File: src/rtl/dram_dma_pkg.sv
// dram_dma_pkg: shared state/direction encodings and width defaults for the DRAM DMA engine
package dram_dma_pkg;
  localparam int ADDR_W_DEF = 16;
  localparam int DATA_W_DEF = 8;
  typedef enum logic [2:0] {IDLE, LOAD, L_TAIL, DONE_L, STORE, S_TAIL, DONE_S} state_t;
  typedef enum logic {DIR_LOAD, DIR_STORE} dir_t;
endpackage

File: src/rtl/dram_dma_copy_pipe.sv
// dram_dma_copy_pipe: word counter plus one-stage delayed write address/valid, direction-agnostic
//  clk, reset      clock, async active-high reset
//  run             count while high; counter returns to 0 when low
//  n_m1            index of the last word (N-1)
//  rd_addr         read-side address (counter)
//  last            counter is at the last word
//  wr_addr         write-side address (counter delayed one cycle, 0 when idle)
//  wr_valid        write-side strobe (run delayed one cycle)
module dram_dma_copy_pipe #(
  parameter int ADDR_W = 16
) (
  input  logic              clk,
  input  logic              reset,
  input  logic              run,
  input  logic [ADDR_W-1:0] n_m1,
  output logic [ADDR_W-1:0] rd_addr,
  output logic              last,
  output logic [ADDR_W-1:0] wr_addr,
  output logic              wr_valid
);
  logic [ADDR_W-1:0] cnt;
  assign rd_addr = cnt;
  // terminating on compare with N-1 lets N = 2**ADDR_W run through all-ones without wrapping
  assign last = cnt == n_m1;
  always_ff @(posedge clk or posedge reset)
    if (reset) begin
      cnt      <= '0;
      wr_addr  <= '0;
      wr_valid <= 1'b0;
    end else begin
      cnt      <= run && !last ? cnt + 1'b1 : '0;
      wr_addr  <= run ? cnt : '0;
      wr_valid <= run;
    end
endmodule

File: src/rtl/dram_dma.sv
// dram_dma: block copy DRAM->local on rd_en rise (rd_done) and local->DRAM on wr_en rise (wr_done)
//  clk, reset                       clock, async active-high reset
//  rd_en, wr_en                     load/store requests, rising edge starts a transfer in IDLE
//  rd_done, wr_done                 one-cycle completion pulses
//  busy                             high while a transfer is in progress (incl. tail)
//  ext_addr/ext_we/ext_wdata/ext_rdata  DRAM port, sync read
//  loc_addr/loc_we/loc_wdata/loc_rdata  local memory port, sync read
module dram_dma import dram_dma_pkg::*; #(
  parameter int ADDR_W    = ADDR_W_DEF,
  parameter int DATA_W    = DATA_W_DEF,
  parameter int IN_WORDS  = 65536,
  parameter int OUT_WORDS = 16384
) (
  input  logic              clk,
  input  logic              reset,
  input  logic              rd_en,
  input  logic              wr_en,
  output logic              rd_done,
  output logic              wr_done,
  output logic              busy,
  output logic [ADDR_W-1:0] ext_addr,
  output logic              ext_we,
  output logic [DATA_W-1:0] ext_wdata,
  input  logic [DATA_W-1:0] ext_rdata,
  output logic [ADDR_W-1:0] loc_addr,
  output logic              loc_we,
  output logic [DATA_W-1:0] loc_wdata,
  input  logic [DATA_W-1:0] loc_rdata
);
  localparam logic [ADDR_W-1:0] IN_LAST  = ADDR_W'(IN_WORDS - 1);
  localparam logic [ADDR_W-1:0] OUT_LAST = ADDR_W'(OUT_WORDS - 1);
  state_t state, state_n;
  dir_t dir;
  logic rd_prev, wr_prev, rd_rise, wr_rise;
  logic run, last, wr_valid, is_load, is_store;
  logic [ADDR_W-1:0] rd_addr, wr_addr;
  assign rd_rise = rd_en && !rd_prev;
  assign wr_rise = wr_en && !wr_prev;
  assign run = state == LOAD || state == STORE;
  assign dir = state == STORE || state == S_TAIL ? DIR_STORE : DIR_LOAD;
  assign busy = run || state == L_TAIL || state == S_TAIL;
  assign is_load = busy && dir == DIR_LOAD;
  assign is_store = busy && dir == DIR_STORE;
  dram_dma_copy_pipe #(.ADDR_W(ADDR_W)) u_pipe (
    .clk     (clk),
    .reset   (reset),
    .run     (run),
    .n_m1    (dir == DIR_STORE ? OUT_LAST : IN_LAST),
    .rd_addr (rd_addr),
    .last    (last),
    .wr_addr (wr_addr),
    .wr_valid(wr_valid)
  );
  always_ff @(posedge clk or posedge reset)
    if (reset) begin
      state   <= IDLE;
      rd_prev <= 1'b0;
      wr_prev <= 1'b0;
    end else begin
      state   <= state_n;
      rd_prev <= rd_en;
      wr_prev <= wr_en;
    end
  // load has priority when both requests rise together; edges outside IDLE are ignored
  always_comb begin
    state_n = state;
    case (state)
      IDLE:    state_n = rd_rise ? LOAD : wr_rise ? STORE : IDLE;
      LOAD:    state_n = last ? L_TAIL : LOAD;
      L_TAIL:  state_n = DONE_L;
      STORE:   state_n = last ? S_TAIL : STORE;
      S_TAIL:  state_n = DONE_S;
      default: state_n = IDLE;
    endcase
  end
  // the read side follows the counter, the write side follows its one-cycle-delayed copy
  assign ext_addr  = is_load ? rd_addr : is_store ? wr_addr : '0;
  assign loc_addr  = is_store ? rd_addr : is_load ? wr_addr : '0;
  assign loc_we    = is_load && wr_valid;
  assign ext_we    = is_store && wr_valid;
  assign loc_wdata = loc_we ? ext_rdata : '0;
  assign ext_wdata = ext_we ? loc_rdata : '0;
  assign rd_done   = state == DONE_L;
  assign wr_done   = state == DONE_S;
endmodule
File: config.mk
export PLATFORM = ihp-sg13g2
export DESIGN_NAME = dram_dma
export DESIGN_NICKNAME = d
export VERILOG_FILES = /design/src/rtl/dram_dma_pkg.sv /design/src/rtl/dram_dma_copy_pipe.sv /design/src/rtl/dram_dma.sv
export SDC_FILE = /design/constraint.sdc
export NUM_CORES = 1
export LEC_CHECK = 0
export BUFFER_PORTS_ARGS = -buffer_cell sg13g2_buf_4
export CORE_UTILIZATION = 57
export DETAILED_ROUTE_END_ITERATION = 16
export PLACE_DENSITY = 0.94
export SETUP_SLACK_MARGIN = 0.15
export SLEW_MARGIN = 5
export SYNTH_ARGS = -nofsm -noshare
export SYNTH_HDL_FRONTEND = slang
export SYNTH_SLANG_ARGS = --single-unit
File: constraint.sdc
create_clock -name clk -period 2.41 [get_ports clk]
set_input_delay 0.482 -clock clk [delete_from_list [all_inputs] [get_ports clk]]
set_output_delay 0.482 -clock clk [all_outputs]
set_load 0.02 [all_outputs]
==> flow_summary.yaml, run 1 <==
run_status:
  status: "complete, no violations"
place:
  dp_slack_ps: 647
  gp_congestion: 0.483
  dpl.hpwl_um: 7160
  io_buffers: 72
floorplan:
  die_w_um: 118
  nWellTaps: 0
  io_pins: 73
  initial_core_util_pct: 60.3
  rows: 21
  fp.dieH_um: 118
  fp.dieArea_sq_mm: 0.0140
  coreArea_sq_mm: 0.00659
synthesis:
  yosysTopAreaCell: "dfrbpq_1"
  ys_seq_area_share_pct: 46.9
  synth_cell_type_count: 26
  synth_seq_cells: 38
  syn_avg_cell_area_sq_um: 14.5
  synth_warnings: 1
  synth_top_cell_area_share_pct: 46.9
  syn_nets: 294
  synthTopCellsByArea: "dfrbpq_1 (47%), nand2_1 (12%), and2_1 (9.1%), o21ai_1 (8.5%), buf_1 (2.9%)"
  syn_area_sq_mm: 0.00397
  synthesis.instances: 274
hold_path:
  whs_endpoint: "u_pipe.rd_addr[12]$_DFF_PP0_"
  hold_depth: 1
  hold_path_startpoint: "state[1]$_DFF_PP0_"
  hp-class: "reg2reg"
detailed_routing:
  wl_metal2_um: 5080
  drc: 0
  detail-route-antenna-nets: 0
  wl_per_cell_um: 24.0
  vias: 2151
  drt_wl_total_um: 8830
  drt_iter0_markers: 118
  wl_metal4_um: 187
  wl_metal3_um: 3560
  first_pass_iters: 4
  via_per_inst: 5.86
setup_path:
  crit_family: "buffers and inverters"
  r2r_cells: 5
  reg2reg_to: "u_pipe.rd_addr[2]$_DFF_PP0_"
  path_max_fanout: 8
  startpoint_type: "flop"
  worst_ep_required_time_ps: 1930
  critPathMaxStageDelay_ps: 340
  cpMostUsedCell: "buf_1"
  critPathSlowestCell: "nor2b_1"
  critPathBufInv: 3
  arrival_ps: 1560
  r2r-start: "u_pipe.rd_addr[1]$_DFF_PP0_"
  crit_chain: "nor2b_1, buf_1, buf_1, nand2_1, o21ai_1, buf_4"
  end_kind: "output pin"
  ff2ff_setup_slack_ps: 930
  path_class: "reg2out"
timing:
  fmax_ghz: 0.489
  finalClockSkew_ps: 6.98
  max-slew-margin-rel_pct: 86.7
  finalHoldViolCount: 0
  fin_crit_ps: 2040
  rsz0062_at_grt: "no"
  drv_slew: 0
  worst_slew_pin_slew_ps: 334
  drv_fanout: 0
  setup-tns-final_ps: 0
  finalCritPeriodShare_pct: 84.8
  setup_violations: 0
  finalWorstSetupSlack_ps: 365
cts:
  ctsHoldBuffers: 0
  htree_levels: 3
  clk_latency_ps: 230
  cts_resized: 0
  root_buffer: "buf_4"
  cts_tree: "built"
  clockBufferDepth: 2
  clk_pin_slew_ps: 40
  postCtsSetupBuffers: 0
  numCtsBuffers: 9
  cts_sinks: 38
global_route:
  antenna_found_initial: 0
  grt_pass1_wl_um: 14000
  track_usage_pct: 8.91
  globalRouteOverflowTotal: 0
  grt_pass1_vias: 2115
  grt_max_degree: 9
finish:
  n_antenna_cell: 0
  layout.nets: 387
  syn_to_final_growth_pct: 31.1
  drive_gt1_share_pct: 22.1
power_and_ir_drop:
  powerDensity_mw_per_mm2: 395
  max-vdd-ir-drop_mv: 2.67
  fin_total_pwr_mw: 2.06
  leakagePower_nw: 129
run:
  maxCapViolations: 0
## cells in the mapped netlist
| master | number |
|---|---|
| buf_8 | 1 |
| and4_1 | 2 |
| nand2_1 | 68 |
| buf_4 | 1 |
| a21o_1 | 1 |
| or3_1 | 2 |
| a21oi_1 | 3 |
| inv_1 | 6 |
| xor2_1 | 5 |
| buf_1 | 16 |
| xnor2_1 | 8 |
| nor2_1 | 15 |
| dfrbpq_1 | 38 |
| and2_1 | 40 |
| buf_2 | 1 |
| o21ai_1 | 37 |
| nand4_1 | 4 |
| mux2_1 | 4 |
| or4_1 | 1 |
| or2_1 | 3 |
| nor2b_1 | 2 |
| nand2b_1 | 6 |
| nor3_1 | 1 |
| nor4_1 | 2 |
| a221oi_1 | 1 |
| nand3_1 | 6 |
## per-stage QoR
step / util [%] / instances / instance area [sq um] / hold WS (ps)
3_5_place_dp: 76.8 / 356 / 5060 / 248
3_3_place_gp: 76.8 / 356 / 5060 / 245
6_report: 79.0 / 367 / 5210 / 264
4_1_cts: 79.0 / 367 / 5210 / 259
2_1_floorplan: - / 274 / 3970 / 296
5_1_grt: 79.0 / 367 / 5210 / 274
## metal layers
layer | track usage (%) | part of all wire (%)
Metal5 | 0 | 0
Metal4 | 0 | 2.1
Metal3 | 12.4 | 40
Metal2 | 24.8 | 58
## cell type report
class | instances | area [sq um]
multi-input cells | 211 | 1910
flip-flops and latches | 38 | 1860
fillers | 267 | 1390
repair buffers | 101 | 1260
clock buffers | 9 | 131
inverters | 6 | 32.7
clock inverters | 2 | 10.9
## kinds of logic after synthesis
logic type | count (synthesis) | synth area share, %
AO/OA/AOI/OAI | 42 | 9.82
AND/OR/NAND/NOR | 152 | 31.8
multiplexers | 4 | 1.83
flip-flops | 38 | 46.9
buffers and inverters | 25 | 4.93
XOR/XNOR | 13 | 4.75
## flip-flops by register name (all words and copies together) (netlist names)
register / count
u_pipe.rd_addr: 16
u_pipe.wr_addr: 16
state: 3
rd_prev: 1
u_pipe.wr_valid: 1
wr_prev: 1
## worst max path at each step
stage                                   from      endpoint  depth (start not counted)
after CTS                 state[1]$_DFF_PP0_   loc_addr[4]                          7
after global placement    state[2]$_DFF_PP0_   loc_addr[9]                          6
after floorplan           state[1]$_DFF_PP0_  loc_wdata[0]                          5
after detailed placement  state[2]$_DFF_PP0_  ext_addr[13]                          6
after global routing      state[1]$_DFF_PP0_   loc_addr[4]                          7
final                     state[2]$_DFF_PP0_   loc_addr[4]                          6
## report_power, final
| part | switching (mW) | total, mW | internal [mW] |
|---|---|---|---|
| logic | 0.521 | 0.813 | 0.292 |
| registers | 0.0365 | 0.967 | 0.930 |
| clock network | 0.138 | 0.277 | 0.139 |
| total | 0.696 | 2.06 | 1.36 |
## cell usage in the layout, fill, tap and decap left out, types with 4 or more instances in the layout
cell type / netlist / final
o21ai_1: 37 / 37
dfrbpq_1: 38 / 38
nand3_1: 6 / 6
nand2b_1: 6 / 6
mux2_1: 4 / 4
buf_1: 16 / 29
xnor2_1: 8 / 8
xor2_1: 5 / 5
buf_4: 1 / 81
inv_1: 6 / 8
nand2_1: 68 / 68
and2_1: 40 / 40
nor2_1: 15 / 15
nand4_1: 4 / 4
(Power assumes the default switching activity.)
==> inputs of run 2 (changes only) <==
ABC_AREA = 1   (was default)
CORE_UTILIZATION = 46   (was 57)
PLACE_DENSITY = 0.83   (was 0.94)
clock period = 1.7 ns   (was 2.41 ns; I/O delays follow)
==> run 2 against run 1 <==
Against the previous run:
- the flow now finishes with violations (negative setup slack)
- clock power up 45%
- clock-buffer cell count unchanged
- flip-flop and latch count unchanged
- setup slack got worse by 440 ps
- total power rose by 83%
- die area rose by 8.6%
- hold slack got worse by 60 ps
- synthesized cell count is 10% lower
- final area up 12%
- combinational power up 150%
- critical endpoint is now state[1]$_DFF_PP0_
- largest power group is now combinational logic
- highest routed layer is now Metal5
==> flow_summary.yaml, run 2 <==
run_status:
  status: "finished with violations"
  failed_checks: "negative setup slack"
setup_path:
  path_class: "reg2reg"
  path_max_fanout: 3
  worst_ep_required_time_ps: 1800
  end_kind: "flop"
  arrival_ps: 1870
  ff2ff_setup_slack_ps: -80
  r2r-start: "state[2]$_DFF_PP0_"
  r2r_cells: 20
  reg2reg_to: "state[1]$_DFF_PP0_"
  startpoint_type: "flop"
power_and_ir_drop:
  max-vdd-ir-drop_mv: 15.1
  leakagePower_nw: 179
  powerDensity_mw_per_mm2: 644
timing:
  rsz0062_at_grt: "yes"
  max-slew-margin-rel_pct: 90.9
  fmax_ghz: 0.563
  drv_fanout: 0
  finalWorstSetupSlack_ps: -76.2
  finalClockSkew_ps: 6.40
  setup_violations: 12
  worst_slew_pin_slew_ps: 228
  hold_ws_ps: 204
  finalHoldViolCount: 0
  drv_slew: 0
  finalCritPeriodShare_pct: 104
  fin_crit_ps: 1780
detailed_routing:
  wl_metal3_um: 4000
  vias: 2337
  wl_metal4_um: 1050
  first_pass_iters: 4
  drc: 0
  drt_wl_total_um: 11000
  detail-route-antenna-nets: 0
  drt_iter0_markers: 253
  via_per_inst: 5.90
  wl_per_cell_um: 27.7
  wl_metal2_um: 5900
cts:
  clockBufferDepth: 2
  ctsHoldBuffers: 0
  htree_levels: 3
  clk_pin_slew_ps: 40
  clk_latency_ps: 220
  numCtsBuffers: 9
  cts_sinks: 38
  root_buffer: "buf_4"
  cts_tree: "built"
synthesis:
  synth_cell_type_count: 23
  ys_seq_area_share_pct: 51.7
  yosysTopAreaCell: "dfrbpq_1"
  synthTopCellsByArea: "dfrbpq_1 (52%), nand2_1 (9.1%), o21ai_1 (9.1%), nor2_1 (5.8%), nor2b_1 (4.3%)"
  yosysMostFrequentCell: "nand2_1"
  syn_avg_cell_area_sq_um: 14.6
  synth_ff_type: "dfrbpq_1"
  synth_warnings: 1
  syn_nets: 266
  synth_common_cells: "nand2_1 (45), dfrbpq_1 (38), o21ai_1 (36)"
  synthesis.instances: 246
  synth_top_cell_area_share_pct: 51.7
  synth_seq_cells: 38
  syn_area_sq_mm: 0.00360
finish:
  mostFrequentLayoutCells: "buf_4 (70), buf_1 (49), o21ai_1 (36)"
  n_antenna_cell: 0
  multiInputGateArea_sq_mm: 0.00164
  syn_to_final_growth_pct: 62.2
  layout.nets: 416
  drive_gt1_share_pct: 45.2
  final_common_cell: "buf_4"
  ff_latch_area_sq_mm: 0.00187
  nFillCells: 287
hold_path:
  whs_endpoint: "rd_prev$_DFF_PP0_"
  hold_path_startpoint: "rd_en"
  hold_depth: 1
  hp-class: "in2reg"
floorplan:
  fp.dieH_um: 123
  initial_core_util_pct: 47.1
  fp.dieArea_sq_mm: 0.0152
  rows: 23
  die_w_um: 123
  io_pins: 73
  nWellTaps: 0
  coreArea_sq_mm: 0.00764
global_route:
  globalRouteOverflowTotal: 0
  grt_pass1_vias: 2146
  grt_max_degree: 9
  track_usage_pct: 8.83
  antenna_found_initial: 0
  grt_pass1_wl_um: 14900
run:
  maxCapViolations: 0
place:
  gp_congestion: 0.487
  io_buffers: 72
  dpl.hpwl_um: 6300
  dp_slack_ps: 98.8
## run 2: changes by cell type in the layout (fill, tap and decap cells not counted), moves of 7 or more
| cell | previous run | this run |
|---|---|---|
| buf_4 | 81 | 70 |
| nor2_1 | 15 | 24 |
| nand2_1 | 68 | 27 |
| nor3_1 | 1 | 8 |
| inv_1 | 8 | 22 |
| nor2_2 | 0 | 13 |
| buf_2 | 0 | 11 |
| nor2b_2 | 0 | 16 |
| nand2_2 | 0 | 22 |
| buf_1 | 29 | 49 |
| and2_1 | 40 | 1 |
| buf_8 | 0 | 23 |
## run 2: final cells by class
cell class | count | share of cell area [%]
Clock buffer | 9 | 2.24
Clock inverter | 2 | 0.187
Inverter | 31 | 3.54
Multi-Input combinational cell | 170 | 28.1
Sequential cell | 38 | 32.1
Timing Repair Buffer | 146 | 33.8
## run 2: how the worst max path moves through the flow
stage | slack (ps) | cells after the start | to | startpoint
finish | -80 | 20 | state[1]$_DFF_PP0_ | state[2]$_DFF_PP0_
floorplan | 160 | 12 | loc_wdata[0] | state[2]$_DFF_PP0_
CTS | 50 | 14 | loc_wdata[7] | state[2]$_DFF_PP0_
detailed placement | 100 | 14 | loc_addr[9] | state[2]$_DFF_PP0_
global placement | 140 | 12 | loc_addr[4] | state[0]$_DFF_PP0_
global route | -180 | 20 | state[1]$_DFF_PP0_ | state[0]$_DFF_PP0_
## run 2: critical path: stages, from the launching register on
cell	delay (ps)
dfrbpq_2	200
buf_2	100
nor2_2	40
a22oi_1	100
buf_1	100
buf_1	60
buf_1	80
buf_2	80
buf_1	60
buf_1	60
buf_1	70
buf_1	70
buf_1	70
buf_1	70
buf_1	70
buf_1	70
buf_1	70
buf_1	60
buf_2	70
buf_2	70
o21ai_1	70
## run 2: timing repair
action,4_1_cts,5_1_grt
endpoints found under the setup margin,49,66
pin swaps,5,11
gates resized for setup,42,47
setup buffers,31,20
## run 2: cells by family (layout without fill, tap and decap cells)
| kind of cell | Yosys count | in the layout | synth area share [%] |
|---|---|---|---|
| simple gates | 125 | 125 | 29.6 |
| xor+xnor | 3 | 3 | 1.21 |
| flops | 38 | 38 | 51.7 |
| compound gates | 42 | 42 | 10.7 |
| buf+inv | 38 | 188 | 6.76 |
## run 2: routing by layer
| layer | track usage, % | part of all wire, % | up-vias |
|---|---|---|---|
| Metal5 | 0 | 0.20 | - |
| Metal4 | 0 | 9.5 | 4 |
| Metal3 | 11.3 | 36 | 138 |
| Metal2 | 26.0 | 54 | 1084 |
| Metal1 | - | - | 1111 |
## run 2: power breakdown
part / internal (mW) / switching, mW / total (mW)
logic: 0.997 / 1.00 / 2.00
clock network: 0.197 / 0.204 / 0.401
registers: 1.32 / 0.0385 / 1.36
## run 2: stage by stage
step	util [%]	TNS (ps)	power (mW)	cells	cell area, sq um
2_1_floorplan	-	0	2.00	246	3670
3_3_place_gp	63.1	0	2.38	334	4820
3_5_place_dp	63.1	0	2.40	334	4820
4_1_cts	71.1	0	3.24	376	5430
5_1_grt	76.4	-3380	3.92	396	5840
6_report	76.4	-429	3.76	396	5840
==> inputs of run 3 (changes only) <==
CORE_MARGIN = 20   (was default)
CORE_UTILIZATION = 48   (was 46)
SYNTH_HIERARCHICAL = 1   (was default)
==> run 3 against run 2 <==
Against the previous run:
- die area grew 18%
- utilization decreased by 3.8 points
- area after synthesis up 18%
- critical endpoint is now ext_addr[12]
- sequential power about the same
- clock skew decreased by 2.3 ps
- largest cell class is now multi-input combinational cells
- the run now ends clean
- clock-buffer cell count unchanged
- via count grew 1.5%
- highest routed layer is now Metal4
- critical path type is now reg2out
==> flow_summary.yaml, run 3 <==
run_status:
  status: "complete, no violations"
floorplan:
  fp.dieH_um: 134
  coreArea_sq_mm: 0.00849
  io_pins: 73
  initial_core_util_pct: 49.9
  rows: 24
  die_w_um: 134
  fp.dieArea_sq_mm: 0.0179
  nWellTaps: 0
timing:
  fmax_ghz: 0.652
  finalHoldViolCount: 0
  drv_fanout: 0
  max-slew-margin-rel_pct: 90.4
  setup_violations: 0
  finalClockSkew_ps: 4.10
  setup-tns-final_ps: 0
  worst_slew_pin_slew_ps: 240
  finalCritPeriodShare_pct: 90.3
  rsz0062_at_grt: "yes"
  fin_crit_ps: 1530
  drv_slew: 0
setup_path:
  arrival_ps: 1190
  path_max_fanout: 8
  r2r_cells: 10
  worst_ep_required_time_ps: 1360
  end_kind: "output pin"
  ff2ff_setup_slack_ps: 210
  r2r-start: "u_pipe/rd_addr[1]$_DFF_PP0_"
  startpoint_type: "flop"
  reg2reg_to: "u_pipe/rd_addr[15]$_DFF_PP0_"
  path_class: "reg2out"
detailed_routing:
  first_pass_iters: 4
  drc: 0
  detail-route-antenna-nets: 0
  via_per_inst: 5.29
  drt_iter0_markers: 190
  vias: 2373
  drt_wl_total_um: 10100
  wl_per_cell_um: 22.5
synthesis:
  synth_simple_gate_area_share_pct: 40.2
  synthMuxAreaShare_pct: 0
  synthTopCellsByArea: "dfrbpq_1 (44%), nand2_1 (16%), nand3_1 (7.7%), inv_1 (5.5%), xnor2_1 (4.8%)"
  synth_warnings: 4
  syn_area_sq_mm: 0.00423
  yosysTopAreaCell: "dfrbpq_1"
  synth_compound_area_share_pct: 1.37
  syn_avg_cell_area_sq_um: 13.4
  synth_ff_type: "dfrbpq_1"
  synth_cell_type_count: 24
  synth_seq_cells: 38
  synth_top_cell_area_share_pct: 44.0
  synthesis.instances: 317
  yosysMostFrequentCell: "nand2_1"
  synth_common_cells: "nand2_1 (91), inv_1 (43), dfrbpq_1 (38)"
  synth_xor_area_share_pct: 4.80
  synth_comb_area_leader: "simple AND/OR/NAND/NOR gates"
  ys_seq_area_share_pct: 44.0
cts:
  numCtsBuffers: 9
  cts_tree: "built"
  cts_sinks: 38
  clk_latency_ps: 230
  htree_levels: 3
  root_buffer: "buf_4"
  clk_pin_slew_ps: 40
  clockBufferDepth: 2
  ctsHoldBuffers: 0
finish:
  nFillCells: 398
  final_util_pct: 72.6
  mostFrequentLayoutCells: "nand2_1 (77), buf_4 (69), inv_1 (44)"
  layout.nets: 469
  final_common_cell: "nand2_1"
  multiInputGateArea_sq_mm: 0.00202
  drive_gt1_share_pct: 32.3
  ff_latch_area_sq_mm: 0.00187
  syn_to_final_growth_pct: 45.6
  n_antenna_cell: 0
global_route:
  globalRouteOverflowTotal: 0
  grt_pass1_wl_um: 15100
  grt_pass1_vias: 2271
  grt_max_degree: 9
  track_usage_pct: 7.61
  antenna_found_initial: 0
hold_path:
  hold_depth: 1
  hp-class: "in2reg"
  hold_path_startpoint: "wr_en"
  whs_endpoint: "wr_prev$_DFF_PP0_"
power_and_ir_drop:
  leakagePower_nw: 199
  max-vdd-ir-drop_mv: 5.05
  powerDensity_mw_per_mm2: 538
place:
  gp_congestion: 0.581
  dpl.hpwl_um: 7740
  io_buffers: 72
run:
  maxCapViolations: 0
-- run 3: cell types whose count changed after synthesis, sizes merged, moves of 7 or more --
cell | previous run | this run
nor2 | 37 | 21
nand2 | 49 | 96
buf | 7 | 14
inv | 31 | 45
o21ai | 36 | 4
xnor2 | 3 | 14
nand3 | 4 | 36
-- run 3: per-layer routing --
layer   GRT usage, %  share of wire, %  vias up  wire length (um)
Metal5             0                 0        -                 0
Metal4         0.321               2.8        0               286
Metal3          11.5                43       44              4310
Metal2          19.7                54     1063              5500
Metal1             -                 -     1266                 -
-- run 3: kinds of logic after synthesis --
| kind of cell | Yosys count |
|---|---|
| other | 1 |
| buffers and inverters | 59 |
| and+or+nand+nor | 199 |
| AOI/OAI and AO/OA | 6 |
| xor gates and xnor gates | 14 |
| DFF | 38 |
-- run 3: layout make-up --
type	count	area share [%]
Clock buffer	9	2.12
Clock inverter	2	0.177
Inverter	45	4.18
Multi-Input combinational cell	219	32.8
Sequential cell	38	30.4
Tie cell	16	1.88
Timing Repair Buffer	120	28.4
-- run 3: what timing repair did --
action,CTS,global route
resized for setup,15,54
setup endpoints to repair,49,58
setup buffers,5,13
gates cloned,0,0
pin swaps,2,7
-- run 3: worst max path at each step --
stage | slack, ps | start | end | cells after the start
CTS | 150 | state[1]$_DFF_PP0_ | loc_addr[10] | 8
detailed placement | 130 | state[2]$_DFF_PP0_ | u_pipe/rd_addr[5]$_DFF_PP0_ | 9
floorplan | 160 | state[1]$_DFF_PP0_ | u_pipe/rd_addr[8]$_DFF_PP0_ | 11
global route | 70 | state[1]$_DFF_PP0_ | loc_addr[12] | 10
finish | 170 | state[1]$_DFF_PP0_ | ext_addr[12] | 10
global placement | 180 | state[1]$_DFF_PP0_ | u_pipe/rd_addr[4]$_DFF_PP0_ | 10
-- run 3: worst max-delay path, cell delays in order (launching register included) --
cell and delay [ps]:
dfrbpq_2 210, inv_4 40, nand2_2 90, nor2_2 90, nor2_2 50, nand2_2 70
buf_8 100, buf_16 80, nand3_1 100, nand2_2 60, buf_8 80
-- run 3: power breakdown --
group | switching (mW) | total [mW] | internal [mW]
sequential | 0.0501 | 1.37 | 1.32
combinational | 0.793 | 1.54 | 0.749
clock | 0.208 | 0.406 | 0.197
total | 1.05 | 3.32 | 2.26
-- run 3: per-stage QoR --
step | power [mW] | cell area, sq um | hold WS, ps | std cells | setup slack, ps
floorplan | 2.06 | 4340 | 295 | 332 | 163
global placement | 2.40 | 5480 | 326 | 420 | 181
detailed placement | 2.45 | 5480 | 329 | 420 | 126
CTS | 2.97 | 5720 | 192 | 436 | 147
global route | 3.47 | 6170 | 175 | 449 | 72.7
finish | 3.32 | 6170 | 201 | 449 | 165
